--- src/rtl/game_ctrl_fsm.sv ---
// Two-player round controller for the factorization game: button edge
// conditioning, timed result screens and HP bookkeeping around one state register.
module game_ctrl_fsm #(
   parameter int SHOW_CYC = 50000000,
   parameter int HP_W     = 2,
   parameter int HP_INIT  = 3,
   parameter int SEL_W    = 3
) (
   input  logic             CLK,
   input  logic             RST,
   input  logic [SEL_W-1:0] SEL_IN,
   input  logic             DEC_IN,
   input  logic             CLR_IN,
   input  logic             QUE_IN,
   input  logic             OK_IN,
   input  logic             QUE,
   input  logic [1:0]       JUDG_IN,
   input  logic             WRONG_IN,
   output logic             READY,
   output logic [3:0]       STATE,
   output logic [SEL_W-1:0] SEL_OUT,
   output logic             DEC_OUT,
   output logic             CLR_OUT,
   output logic [HP_W-1:0]  HP_ME,
   output logic [HP_W-1:0]  HP_OPP
);

   localparam logic [3:0] ST_READY    = 4'b0010;
   localparam logic [3:0] ST_QUESTION = 4'b0011;
   localparam logic [3:0] ST_INPUT    = 4'b0100;
   localparam logic [3:0] ST_DRAW     = 4'b0110;
   localparam logic [3:0] ST_WRONG    = 4'b0111;
   localparam logic [3:0] ST_GOOD     = 4'b1000;
   localparam logic [3:0] ST_OUCH     = 4'b1001;
   localparam logic [3:0] ST_WIN      = 4'b1010;
   localparam logic [3:0] ST_LOSE     = 4'b1011;

   localparam int               TMR_W    = (SHOW_CYC > 1) ? $clog2(SHOW_CYC) : 1;
   localparam logic [TMR_W-1:0] TMR_LOAD = TMR_W'(SHOW_CYC - 1);
   localparam logic [HP_W-1:0]  HP_LOAD  = HP_W'(HP_INIT);

   logic [3:0]       r_state;
   logic [SEL_W-1:0] r_selNow, r_selPrev;
   logic             r_decNow, r_decPrev;
   logic             r_clrNow, r_clrPrev;
   logic             r_queNow, r_quePrev;
   logic [SEL_W-1:0] r_selOut;
   logic             r_decOut, r_clrOut;
   logic [HP_W-1:0]  r_hpMe, r_hpOpp;
   logic [TMR_W-1:0] r_timer;

   logic [SEL_W-1:0] w_selRise;
   logic             w_decRise, w_clrRise, w_queRise;
   logic             w_expired, w_meZero, w_oppZero;
   logic             w_enter, w_reload;
   logic [3:0]       w_next;

   function automatic logic isResult(input logic [3:0] s);
      return (s == ST_WRONG) || (s == ST_GOOD) || (s == ST_OUCH) ||
             (s == ST_DRAW)  || (s == ST_WIN)  || (s == ST_LOSE);
   endfunction

   assign w_selRise = r_selNow & ~r_selPrev;
   assign w_decRise = r_decNow & ~r_decPrev;
   assign w_clrRise = r_clrNow & ~r_clrPrev;
   assign w_queRise = r_queNow & ~r_quePrev;
   assign w_expired = (r_timer == '0);
   assign w_meZero  = (r_hpMe == '0);
   assign w_oppZero = (r_hpOpp == '0);
   assign w_enter   = (w_next != r_state);
   // A finished game, or a draw that knocked both players out, starts over at full HP.
   assign w_reload  = w_expired && ((r_state == ST_WIN) || (r_state == ST_LOSE) ||
                      ((r_state == ST_DRAW) && w_meZero && w_oppZero));

   always_ff @(posedge CLK) begin
      if (RST) begin
         r_selNow  <= '0;
         r_selPrev <= '0;
         r_decNow  <= 1'b0;
         r_decPrev <= 1'b0;
         r_clrNow  <= 1'b0;
         r_clrPrev <= 1'b0;
         r_queNow  <= 1'b0;
         r_quePrev <= 1'b0;
      end else begin
         r_selNow  <= SEL_IN;
         r_selPrev <= r_selNow;
         r_decNow  <= DEC_IN;
         r_decPrev <= r_decNow;
         r_clrNow  <= CLR_IN;
         r_clrPrev <= r_clrNow;
         r_queNow  <= QUE_IN;
         r_quePrev <= r_queNow;
      end
   end

   always_comb begin
      w_next = r_state;
      case (r_state)
         ST_READY: begin
            if (OK_IN && QUE) w_next = ST_QUESTION;
         end
         ST_QUESTION: begin
            if (!QUE)           w_next = ST_READY;
            else if (w_queRise) w_next = ST_INPUT;
         end
         ST_INPUT: begin
            // Judge results outrank our own WRONG flag raised in the same cycle.
            if (!QUE)                  w_next = ST_READY;
            else if (JUDG_IN == 2'b01) w_next = ST_GOOD;
            else if (JUDG_IN == 2'b10) w_next = ST_OUCH;
            else if (JUDG_IN == 2'b11) w_next = ST_DRAW;
            else if (WRONG_IN)         w_next = ST_WRONG;
            else if (w_queRise)        w_next = ST_QUESTION;
         end
         ST_WRONG: begin
            if (w_expired) w_next = ST_INPUT;
         end
         ST_GOOD: begin
            if (w_expired) w_next = w_oppZero ? ST_WIN : ST_READY;
         end
         ST_OUCH: begin
            if (w_expired) w_next = w_meZero ? ST_LOSE : ST_READY;
         end
         ST_DRAW: begin
            if (w_expired) begin
               if (w_oppZero && !w_meZero)      w_next = ST_WIN;
               else if (w_meZero && !w_oppZero) w_next = ST_LOSE;
               else                             w_next = ST_READY;
            end
         end
         ST_WIN, ST_LOSE: begin
            if (w_expired) w_next = ST_READY;
         end
         default: w_next = ST_READY;
      endcase
   end

   always_ff @(posedge CLK) begin
      if (RST) begin
         r_state <= ST_READY;
         r_timer <= '0;
         r_hpMe  <= HP_LOAD;
         r_hpOpp <= HP_LOAD;
      end else begin
         r_state <= w_next;
         if (w_enter && isResult(w_next)) r_timer <= TMR_LOAD;
         else if (!w_expired)             r_timer <= r_timer - 1'b1;
         if (w_reload) begin
            r_hpMe  <= HP_LOAD;
            r_hpOpp <= HP_LOAD;
         end else if (w_enter) begin
            case (w_next)
               ST_GOOD: if (!w_oppZero) r_hpOpp <= r_hpOpp - 1'b1;
               ST_OUCH: if (!w_meZero)  r_hpMe  <= r_hpMe - 1'b1;
               ST_DRAW: begin
                  if (!w_oppZero) r_hpOpp <= r_hpOpp - 1'b1;
                  if (!w_meZero)  r_hpMe  <= r_hpMe - 1'b1;
               end
               default: ;
            endcase
         end
      end
   end

   always_ff @(posedge CLK) begin
      if (RST) begin
         r_selOut <= '0;
         r_decOut <= 1'b0;
         r_clrOut <= 1'b0;
      end else begin
         if (w_enter && (w_next == ST_READY)) r_selOut <= '0;
         else if (r_state == ST_INPUT)        r_selOut <= r_selOut ^ w_selRise;
         r_decOut <= (r_state == ST_INPUT) && w_decRise;
         r_clrOut <= (r_state == ST_INPUT) && w_clrRise;
      end
   end

   assign READY   = (r_state == ST_READY);
   assign STATE   = r_state;
   assign SEL_OUT = r_selOut;
   assign DEC_OUT = r_decOut;
   assign CLR_OUT = r_clrOut;
   assign HP_ME   = r_hpMe;
   assign HP_OPP  = r_hpOpp;

endmodule

--- config.mk ---
export PLATFORM = ihp-sg13g2
export DESIGN_NAME = game_ctrl_fsm
export DESIGN_NICKNAME = d
export VERILOG_FILES = /design/src/rtl/game_ctrl_fsm.sv
export SDC_FILE = /design/constraint.sdc
export NUM_CORES = 1
export LEC_CHECK = 0
export ABC_AREA = 1
export BUFFER_PORTS_ARGS = -buffer_cell sg13g2_buf_2
export CORE_MARGIN = 22
export CORE_UTILIZATION = 40
export DETAILED_ROUTE_END_ITERATION = 8
export SLEW_MARGIN = 20
export SYNTH_ARGS = -nofsm -noshare
export SYNTH_HDL_FRONTEND = slang
export SYNTH_SLANG_ARGS = --single-unit
--- constraint.sdc ---
create_clock -name CLK -period 2.4 [get_ports CLK]
set_clock_uncertainty 0.1 [all_clocks]
set_input_delay 0.48 -clock CLK [delete_from_list [all_inputs] [get_ports CLK]]
set_output_delay 0.48 -clock CLK [all_outputs]
set_load 0.005 [all_outputs]
==> results.ini, run 1 <==
[global_route]
grt_overflow_total=0
antenna_found_initial=0
grt_usage=0.0486
grt_pass1_vias=2327
grt_max_degree=9
grt_pass1_wl_mm=13.4

[drt]
vias_per_cell=5.28
dr.pass1.iters=4
drt-initial-drc-count=151
drt-total-wl_mm=8.26
drc=0
wl_per_cell_um=18.6
antenna_left=0
vias=2349

[clock_network]
clk_latency_ns=0.24
cts_setup_buffers=0
htreeDepth=3
cts_root_buf=buf_4
cts_resized=0
clkSlewWorstSetupHoldPaths_ns=0.05
cts_tree=done
cts_made_buffers=9
cts_sinks=51
ctsHoldBuffers=0
cts.path.max_buffers=2

[hold_path]
hold_depth=1
hold_start=r_decPrev
worstHoldPathType=reg -> reg

[floorplanning]
dieArea_um2=24500
start_util=0.412
die-height_um=157
io_pins=27
dieWidth_um=157
rows=29
nWellTaps=0
coreArea_um2=12300

[finish]
drive_above_1_share=0.137
layout_common_cells=nand2_1, dfrbpq_1, tiehi
fin_util=0.475
nets=455
n_antenna_cell=0
area.growth.synth_to_final_pct=15.1
mostFrequentLayoutCell=nand2_1

[logic_synthesis]
synth_cell_type_count=26
synth_seq_cells=51
netlist_area_um2=5080
ys_seq_area_frac=0.492
synthCells=349
avgSynthCellArea_um2=14.6
synth_warnings=1

[placed_design]
port_buffers=26
gp_congestion=0.491
place_hpwl_mm=6.62

[pwr]
power.leakage_nw=421
ir_worst_vdd_uv=3310
p_total_w=0.00283
power_density_nw_per_um2=484

[run_status]
status=finished clean

[worst_setup_path]
cp-end-kind=flip-flop
startpoint_type=flip-flop
critPathKind=reg -> reg
path_cells=nor2_2 -> nand2_2 -> nor2_2 -> nand3_1 -> nor2b_2 -> nand2_2 -> nand2_1 -> nand2_1 -> nor2_2 -> nor2_1 -> nor2_1 -> nand3_1 -> nand2_2 -> buf_1 -> a21oi_1
required_ns=2.41
crit_arrival_ns=2.14
slowest_stage=nand3_1
cp_max_fo=8
cp_slowest_stage_delay_ns=0.24
worstReg2RegStart=r_timer[3]
cp-startpoint=r_timer[3]
ff2ff_path_depth=15

[timing]
layout_min_cycle_time_ns=2.13
maxSlewHeadroom=0.883
final-setup-viol-count=0
rsz0062_at_grt=false
tightest_slew_ns=0.294
fmax_ghz=0.470
hold_violations=0
report.final.slew_viol_count=0
drv_fanout=0
fin_tns_setup_ns=0
period_share=0.887

[flow_run]
cap_violations=0

[metrics by stage]
| stage | cell area (um2) | setup slack [ns] | hold WS (ns) | instances |
|---|---|---|---|---|
| detailed placement | 5690 | 0.278 | 0.137 | 431 |
| finish | 5850 | 0.271 | 0.154 | 445 |
| CTS | 5850 | 0.255 | 0.155 | 445 |
| global placement | 5690 | 0.356 | 0.132 | 431 |
| global route | 5850 | 0.0245 | 0.162 | 445 |
| floorplan | 5440 | 0.585 | 0.127 | 399 |
[final cells by class]
| cell class | count | area, um2 |
|---|---|---|
| Fill cell | 754 | 6460 |
| Timing Repair Buffer | 39 | 330 |
| Sequential cell | 51 | 2500 |
| Clock inverter | 5 | 27.2 |
| Inverter | 40 | 218 |
| Clock buffer | 9 | 131 |
| Tie cell | 51 | 370 |
| Multi-Input combinational cell | 250 | 2270 |
[final timing paths]
check                      to  slack [ns]
setup reg to reg  r_timer[20]        0.27
hold reg to reg       DEC_OUT        0.15
hold / removal        DEC_OUT        0.15
setup / recovery  r_timer[20]        0.27
[cells by family (layout without fill, tap and decap cells)]
group | after synthesis | count (layout) | share of synthesized area
and+or+nand+nor | 180 | 180 | 0.296
AOI/OAI and AO/OA | 57 | 57 | 0.115
DFF | 51 | 51 | 0.492
buffers and inverters | 47 | 93 | 0.0590
xor gates and xnor gates | 13 | 13 | 0.0372
other | 1 | 51 | 0.00143
[flip-flops by register name (all words and copies together), names as in the netlist]
name,count
CLR_OUT,1
DEC_OUT,1
HP_ME,2
HP_OPP,2
SEL_OUT,3
STATE,4
r_clrNow,1
r_clrPrev,1
r_decNow,1
r_decPrev,1
r_queNow,1
r_quePrev,1
r_selNow,3
r_selPrev,3
r_timer,26
[cell usage after synthesis (all sizes together)]
master,count,area (um2)
nand2,66,501
dfrbpq,51,2500
nor2,45,352
a21oi,44,454
inv,40,218
nand3,24,218
nor3,19,180
nor2b,13,125
xnor2,10,145
nand2b,9,81.6
o21ai,9,81.6
buf,7,81.6
xor2,3,43.5
a21o,2,25.4
a22oi,2,21.7
nor4,2,21.8
nand4,1,10.9
or3,1,12.7
tiehi,1,7.26
[worst max-delay path, delay by kind of cell, from the launching register on]
kind | cells | cell delay, ns
simple gates | 13 | 1.42
flops | 1 | 0.20
buf+inv | 1 | 0.19
compound gates | 1 | 0.11
[where the power goes]
group / switching [W] / internal [W]
Sequential: 0.0000875 / 0.00140
Clock: 0.000186 / 0.000145
Combinational: 0.000615 / 0.000396
Total: 0.000889 / 0.00194
[layer usage]
layer | vias up | routed length (um) | global-route usage
Metal3 | 49 | 3750 | 0.0812
Metal2 | 990 | 4330 | 0.117
Metal5 | - | 0 | 0
Metal4 | 0 | 181 | 0
Metal1 | 1310 | - | -
No activity file was read; power rests on OpenSTA's default activity.
==> run 2, diff against run 1 <==
--- a/config.mk
+++ b/config.mk
@@ -10,7 +10,9 @@
 export CORE_MARGIN = 22
 export CORE_UTILIZATION = 40
 export DETAILED_ROUTE_END_ITERATION = 8
+export RECOVER_POWER = 25
 export SLEW_MARGIN = 20
 export SYNTH_ARGS = -nofsm -noshare
 export SYNTH_HDL_FRONTEND = slang
 export SYNTH_SLANG_ARGS = --single-unit
+export TNS_END_PERCENT = 20
==> run 2 against run 1 <==
Maximum frequency about the same. Routed wire length hardly changed. Utilization fell by 0.074 points. Power about the same. Critical path depth unchanged. Clock power barely moved. Register-to-register slack barely moved. Setup slack barely moved. Sequential share of layout area grew 0.066 points. Non-clock buffer count unchanged. Global-route usage unchanged. Flip-flop and latch count unchanged.
==> results.ini, run 2 (synthesis results as in run 1) <==
[run_status]
status=finished clean

[timing]
timing.final.ws_setup_ns=0.271  ; +0.0000290 ns
tightest_slew_ns=0.294  ; +0.000209 ns
final-setup-viol-count=0  ; unchanged
report.final.slew_viol_count=0  ; unchanged
period_share=0.887  ; about the same
fin_tns_setup_ns=0  ; unchanged
maxSlewHeadroom=0.883  ; about the same
fmax_ghz=0.470  ; about the same
hold_violations=0  ; unchanged
rsz0062_at_grt=false
layout_min_cycle_time_ns=2.13  ; -0.0000290 ns
drv_fanout=0  ; unchanged

[finish]
fin_util=0.474  ; -0.000736
largest_reg_flops=26  ; unchanged
fillers=756  ; +0.27%
top_register=r_timer
layout_common_cells=nand2_1, dfrbpq_1, tiehi
mostFrequentLayoutCell=nand2_1
area.growth.synth_to_final_pct=15.0
nets=455  ; unchanged
drive_above_1_share=0.126  ; -0.0112
n_antenna_cell=0  ; unchanged

[pwr]
seqPwrFrac=0.526  ; about the same
switching_share=0.314  ; about the same
power_density_nw_per_um2=485  ; +0.16%
pwr-share-comb=0.357  ; about the same
p_int_w=0.00194  ; about the same
p_total_w=0.00283  ; about the same
p_switching_w=0.000889  ; about the same
clockPowerShare=0.117  ; about the same
ir_worst_vdd_uv=3140  ; -5.2%
power.leakage_nw=421  ; -0.10%

[floorplanning]
start_util=0.412  ; unchanged
rows=29  ; unchanged
io_pins=27  ; unchanged
die-height_um=157  ; unchanged
nWellTaps=0  ; unchanged
dieWidth_um=157  ; unchanged
coreArea_um2=12300  ; unchanged
dieArea_um2=24500  ; unchanged

[clock_network]
cts_sinks=51  ; unchanged
clkSlewWorstSetupHoldPaths_ns=0.05  ; about the same
clk_latency_ns=0.24  ; about the same
htreeDepth=3  ; unchanged
cts_root_buf=buf_4
cts_tree=done
cts_made_buffers=9  ; unchanged
cts_setup_buffers=0  ; unchanged
cts.path.max_buffers=2  ; unchanged
cts_resized=0  ; unchanged
ctsHoldBuffers=0  ; unchanged

[worst_setup_path]
cp-end-kind=flip-flop
cp_max_fo=8  ; unchanged
crit_arrival_ns=2.14  ; about the same
reg2reg_to=r_timer[20]
r2r_setup_slack_ns=0.27  ; about the same
worstReg2RegStart=r_timer[3]
startpoint_type=flip-flop
ff2ff_path_depth=15  ; unchanged
required_ns=2.41  ; about the same
critPathKind=reg -> reg

[placed_design]
place_hpwl_mm=6.62  ; unchanged
gp_congestion=0.491  ; unchanged
port_buffers=26  ; unchanged
place_ws_ns=0.278  ; unchanged

[global_route]
grt_pass1_wl_mm=13.4  ; unchanged
antenna_found_initial=0  ; unchanged
grt_pass1_vias=2327  ; unchanged
grt_max_degree=9  ; unchanged
grt_usage=0.0486  ; unchanged
grt_overflow_total=0  ; unchanged

[drt]
drt-initial-drc-count=147  ; -2.6%
drt-total-wl_mm=8.26  ; about the same
wl_per_cell_um=18.6  ; about the same
drc=0  ; unchanged
dr.pass1.iters=4  ; unchanged
antenna_left=0  ; unchanged
vias_per_cell=5.27  ; -0.17%
vias=2345  ; -0.17%

[flow_run]
cap_violations=0  ; unchanged

[hold_path]
hold_path_end=DEC_OUT
worstHoldPathType=reg -> reg
hold_depth=1  ; unchanged
hold_start=r_decPrev

run 2: worst max-delay path, cell delays in order (launching register included):
cell,delay (ns)
dfrbpq_1,0.20
nor2_2,0.08
nand2_2,0.06
nor2_2,0.13
nand3_1,0.24
nor2b_2,0.14
nand2_2,0.11
nand2_1,0.06
nand2_1,0.09
nor2_2,0.12
nor2_1,0.06
nor2_1,0.07
nand3_1,0.12
nand2_2,0.14
buf_1,0.19
a21oi_1,0.11
run 2: layout make-up:
type	count	area, um2	area share
Clock buffer	9	131	0.0224
Clock inverter	5	27.2	0.00466
Inverter	40	218	0.0373
Multi-Input combinational cell	250	2270	0.389
Sequential cell	51	2500	0.428
Tie cell	51	370	0.0634
Timing Repair Buffer	39	321	0.0550
run 2: how the worst max path moves through the flow:
stage | cells past startpoint | start | endpoint
3_5_place_dp | 15 | r_timer[3] | r_timer[24]
2_1_floorplan | 16 | r_timer[3] | r_timer[25]
4_1_cts | 15 | r_timer[3] | r_timer[24]
6_report | 15 | r_timer[3] | r_timer[20]
5_1_grt | 15 | r_timer[6] | r_timer[9]
3_3_place_gp | 15 | r_timer[6] | r_timer[7]
run 2: layer usage:
metal,GRT usage,wire (um)
Metal2,0.117,4340
Metal3,0.0812,3750
Metal4,0,174
Metal5,0,0
run 2: power by group through the flow:
| stage | clock network (W) | logic (W) | registers (W) |
|---|---|---|---|
| 2_1_floorplan | 0 | 0.000829 | 0.00149 |
| 3_3_place_gp | 0 | 0.000996 | 0.00150 |
| 3_5_place_dp | 0 | 0.00101 | 0.00151 |
| 4_1_cts | 0.000345 | 0.00102 | 0.00149 |
| 5_1_grt | 0.000377 | 0.00114 | 0.00150 |
| 6_report | 0.000331 | 0.00101 | 0.00149 |
run 2: metrics by stage:
step | cells | instance area [um2] | hold slack, ns
floorplan | 399 | 5440 | 0.127
global placement | 431 | 5690 | 0.132
detailed placement | 431 | 5690 | 0.137
CTS | 445 | 5850 | 0.155
global route | 445 | 5840 | 0.162
finish | 445 | 5840 | 0.154
==> run 3, diff against run 2 <==
--- a/config.mk
+++ b/config.mk
@@ -5,10 +5,10 @@
 export SDC_FILE = /design/constraint.sdc
 export NUM_CORES = 1
 export LEC_CHECK = 0
-export ABC_AREA = 1
 export BUFFER_PORTS_ARGS = -buffer_cell sg13g2_buf_2
 export CORE_MARGIN = 22
 export CORE_UTILIZATION = 40
+export CTS_CLUSTER_DIAMETER = 120
 export DETAILED_ROUTE_END_ITERATION = 8
 export RECOVER_POWER = 25
 export SLEW_MARGIN = 20
==> run 3 against run 2 <==
Hold slack got worse by 0.0091 ns. Routed wire length decreased by 7.3%. Non-clock buffer count increased by 2. First-iteration DRC count decreased by 2.0%. Clock-buffer cell count unchanged. Sequential power about the same. Final cell count decreased by 16%. Sequential share of layout area increased by 2.0 points. Largest cell class unchanged. Largest power group unchanged.
==> results.ini, run 3 <==
[run_status]
status=finished clean

[timing]
drv_fanout=0  ; unchanged
fmax_ghz=0.468  ; -0.40%
final-setup-viol-count=0  ; unchanged
maxSlewHeadroom=0.894  ; +0.0110
hold_violations=0  ; unchanged
rsz0062_at_grt=false
fin_tns_setup_ns=0  ; unchanged
report.final.slew_viol_count=0  ; unchanged
layout_min_cycle_time_ns=2.14  ; +0.00852 ns
period_share=0.891  ; +0.00355
tightest_slew_ns=0.267  ; -0.0275 ns

[pwr]
p_switching_w=0.000676  ; -24%
p_int_w=0.00191  ; -1.6%
power.leakage_nw=396  ; -5.9%
power_density_nw_per_um2=464  ; -4.3%
switching_share=0.261  ; -0.0526
pwr-share-comb=0.294  ; -0.063
clockPowerShare=0.129  ; +0.012
seqPwrFrac=0.578  ; +0.052
ir_worst_vdd_uv=3500  ; +11%

[worst_setup_path]
cp-startpoint=STATE[2]
worstReg2RegStart=STATE[2]
cp-end-kind=flip-flop
crit_arrival_ns=2.15  ; about the same
cp_max_fo=8  ; unchanged
critPathKind=reg -> reg
required_ns=2.41  ; about the same
startpoint_type=flip-flop

[finish]
largest_reg_flops=26  ; unchanged
top_register=r_timer
nets=385  ; -15%
fillers=685  ; -9.4%
n_antenna_cell=0  ; unchanged
fin_util=0.481  ; +0.00683
layout_common_cells=dfrbpq_1, tiehi, a21oi_1
drive_above_1_share=0.0933  ; -0.0325
area.growth.synth_to_final_pct=15.6

[placed_design]
place_hpwl_mm=5.96  ; -10%
gp_congestion=0.493  ; +0.37%
port_buffers=26  ; unchanged

[flow_run]
cap_violations=0  ; unchanged

[hold_path]
hold_start=r_clrPrev
worstHoldPathType=reg -> reg

[floorplanning]
dieWidth_um=154  ; -1.9%
die-height_um=154  ; -1.9%
rows=28  ; -3.4%
nWellTaps=0  ; unchanged
dieArea_um2=23600  ; -3.7%
coreArea_um2=11600  ; -5.9%
io_pins=27  ; unchanged
start_util=0.416  ; +0.00357

[drt]
drc=0  ; unchanged
antenna_left=0  ; unchanged
drt-total-wl_mm=7.66  ; -7.3%
wl_per_cell_um=20.4  ; +10%
vias_per_cell=5.66  ; +7.3%
dr.pass1.iters=4  ; unchanged
wl_metal2_mm=4.11  ; -5.2%
drt-initial-drc-count=144  ; -2.0%
wl_metal4_um=194  ; +11%
vias=2121  ; -9.6%
wl_metal3_mm=3.35  ; -11%

[clock_network]
clkSlewWorstSetupHoldPaths_ns=0.05  ; about the same
ctsHoldBuffers=0  ; unchanged
htreeDepth=3  ; unchanged
cts_made_buffers=9  ; unchanged
cts_root_buf=buf_4
cts.path.max_buffers=2  ; unchanged
cts_resized=0  ; unchanged
cts_sinks=51  ; unchanged
cts_setup_buffers=0  ; unchanged
cts_tree=done
clk_latency_ns=0.24  ; about the same

[logic_synthesis]
synth_ff_type=dfrbpq_1
synthCells=280  ; -20%
synth_seq_cells=51  ; unchanged
synth_most_common_cell=dfrbpq_1
synth.top_cell.area_share=0.518  ; +0.0265
ys_seq_area_frac=0.518  ; +0.0265
netlist_area_um2=4820  ; -5.1%
synth_warnings=1  ; unchanged
synth_cell_type_count=34  ; +31%
synth.area.top_cells=dfrbpq_1, a21oi_1, xnor2_1, nor2b_1, nor2_1
ys_top_cells_by_count=dfrbpq_1, a21oi_1, nor2_1
synth_top_cell_by_area=dfrbpq_1
avgSynthCellArea_um2=17.2  ; +18%

[global_route]
grt_pass1_vias=2131  ; -8.4%
antenna_found_initial=0  ; unchanged
grt_overflow_total=0  ; unchanged
grt_pass1_wl_mm=12.8  ; -4.5%
grt_usage=0.0475  ; -0.00116
grt_max_degree=9  ; unchanged

## run 3: through the flow
stage	cells	cell area, um2	worst slack, ns	total power [W]	hold WS [ns]
after floorplan	330	5180	0.588	0.00212	0.127
after global placement	361	5430	0.299	0.00226	0.129
after detailed placement	361	5430	0.273	0.00227	0.131
after CTS	375	5580	0.255	0.00261	0.146
after global routing	375	5570	0.0520	0.00275	0.156
final	375	5570	0.263	0.00259	0.145
## run 3: worst paths after layout
| kind | slack [ns] | cells past startpoint | to |
|---|---|---|---|
| hold reg to reg | 0.14 | 1 | CLR_OUT |
| setup / recovery | 0.26 | 10 | HP_OPP[0] |
| hold / removal | 0.14 | 1 | CLR_OUT |
| setup reg to reg | 0.26 | 10 | HP_OPP[0] |
## run 3: layer usage
layer,share of wire,track usage,up-vias
Metal5,0,0,-
Metal4,0.025,0,0
Metal3,0.44,0.0737,46
Metal2,0.54,0.122,926
Metal1,-,-,1149
## run 3: cell type report
| class | count | area, um2 | share of cell area |
|---|---|---|---|
| Inverter | 8 | 43.5 | 0.00782 |
| Timing Repair Buffer | 41 | 336 | 0.0602 |
| Sequential cell | 51 | 2500 | 0.448 |
| Clock buffer | 9 | 131 | 0.0234 |
| Tie cell | 51 | 370 | 0.0664 |
| Multi-Input combinational cell | 210 | 2170 | 0.389 |
| Clock inverter | 5 | 27.2 | 0.00488 |
## run 3: cell families (layout without fill, tap and decap cells)
kind of cell / count (synthesis) / after routing / synth area share
compound gates: 48 / 48 / 0.0975
xor+xnor: 22 / 22 / 0.0663
buf+inv: 18 / 63 / 0.0305
flops: 51 / 51 / 0.518
mux: 4 / 4 / 0.0151
other cells: 1 / 51 / 0.00151
simple gates: 136 / 136 / 0.271
## run 3: power by group through the flow
stage	Combinational (W)	Clock, W	Sequential (W)
detailed placement	0.000761	0	0.00151
global route	0.000859	0.000384	0.00151
finish	0.000759	0.000333	0.00149
global placement	0.000758	0	0.00151
floorplan	0.000637	0	0.00148
CTS	0.000767	0.000350	0.00149
## run 3: worst max-delay path: stages, from the launching register on
cell,delay [ns]
dfrbpq_1,0.28
nor2b_1,0.23
nand3_1,0.24
o21ai_1,0.14
a221oi_1,0.12
mux2_1,0.17
and4_1,0.20
a21o_1,0.20
buf_2,0.16
or4_1,0.10
nand3_1,0.07
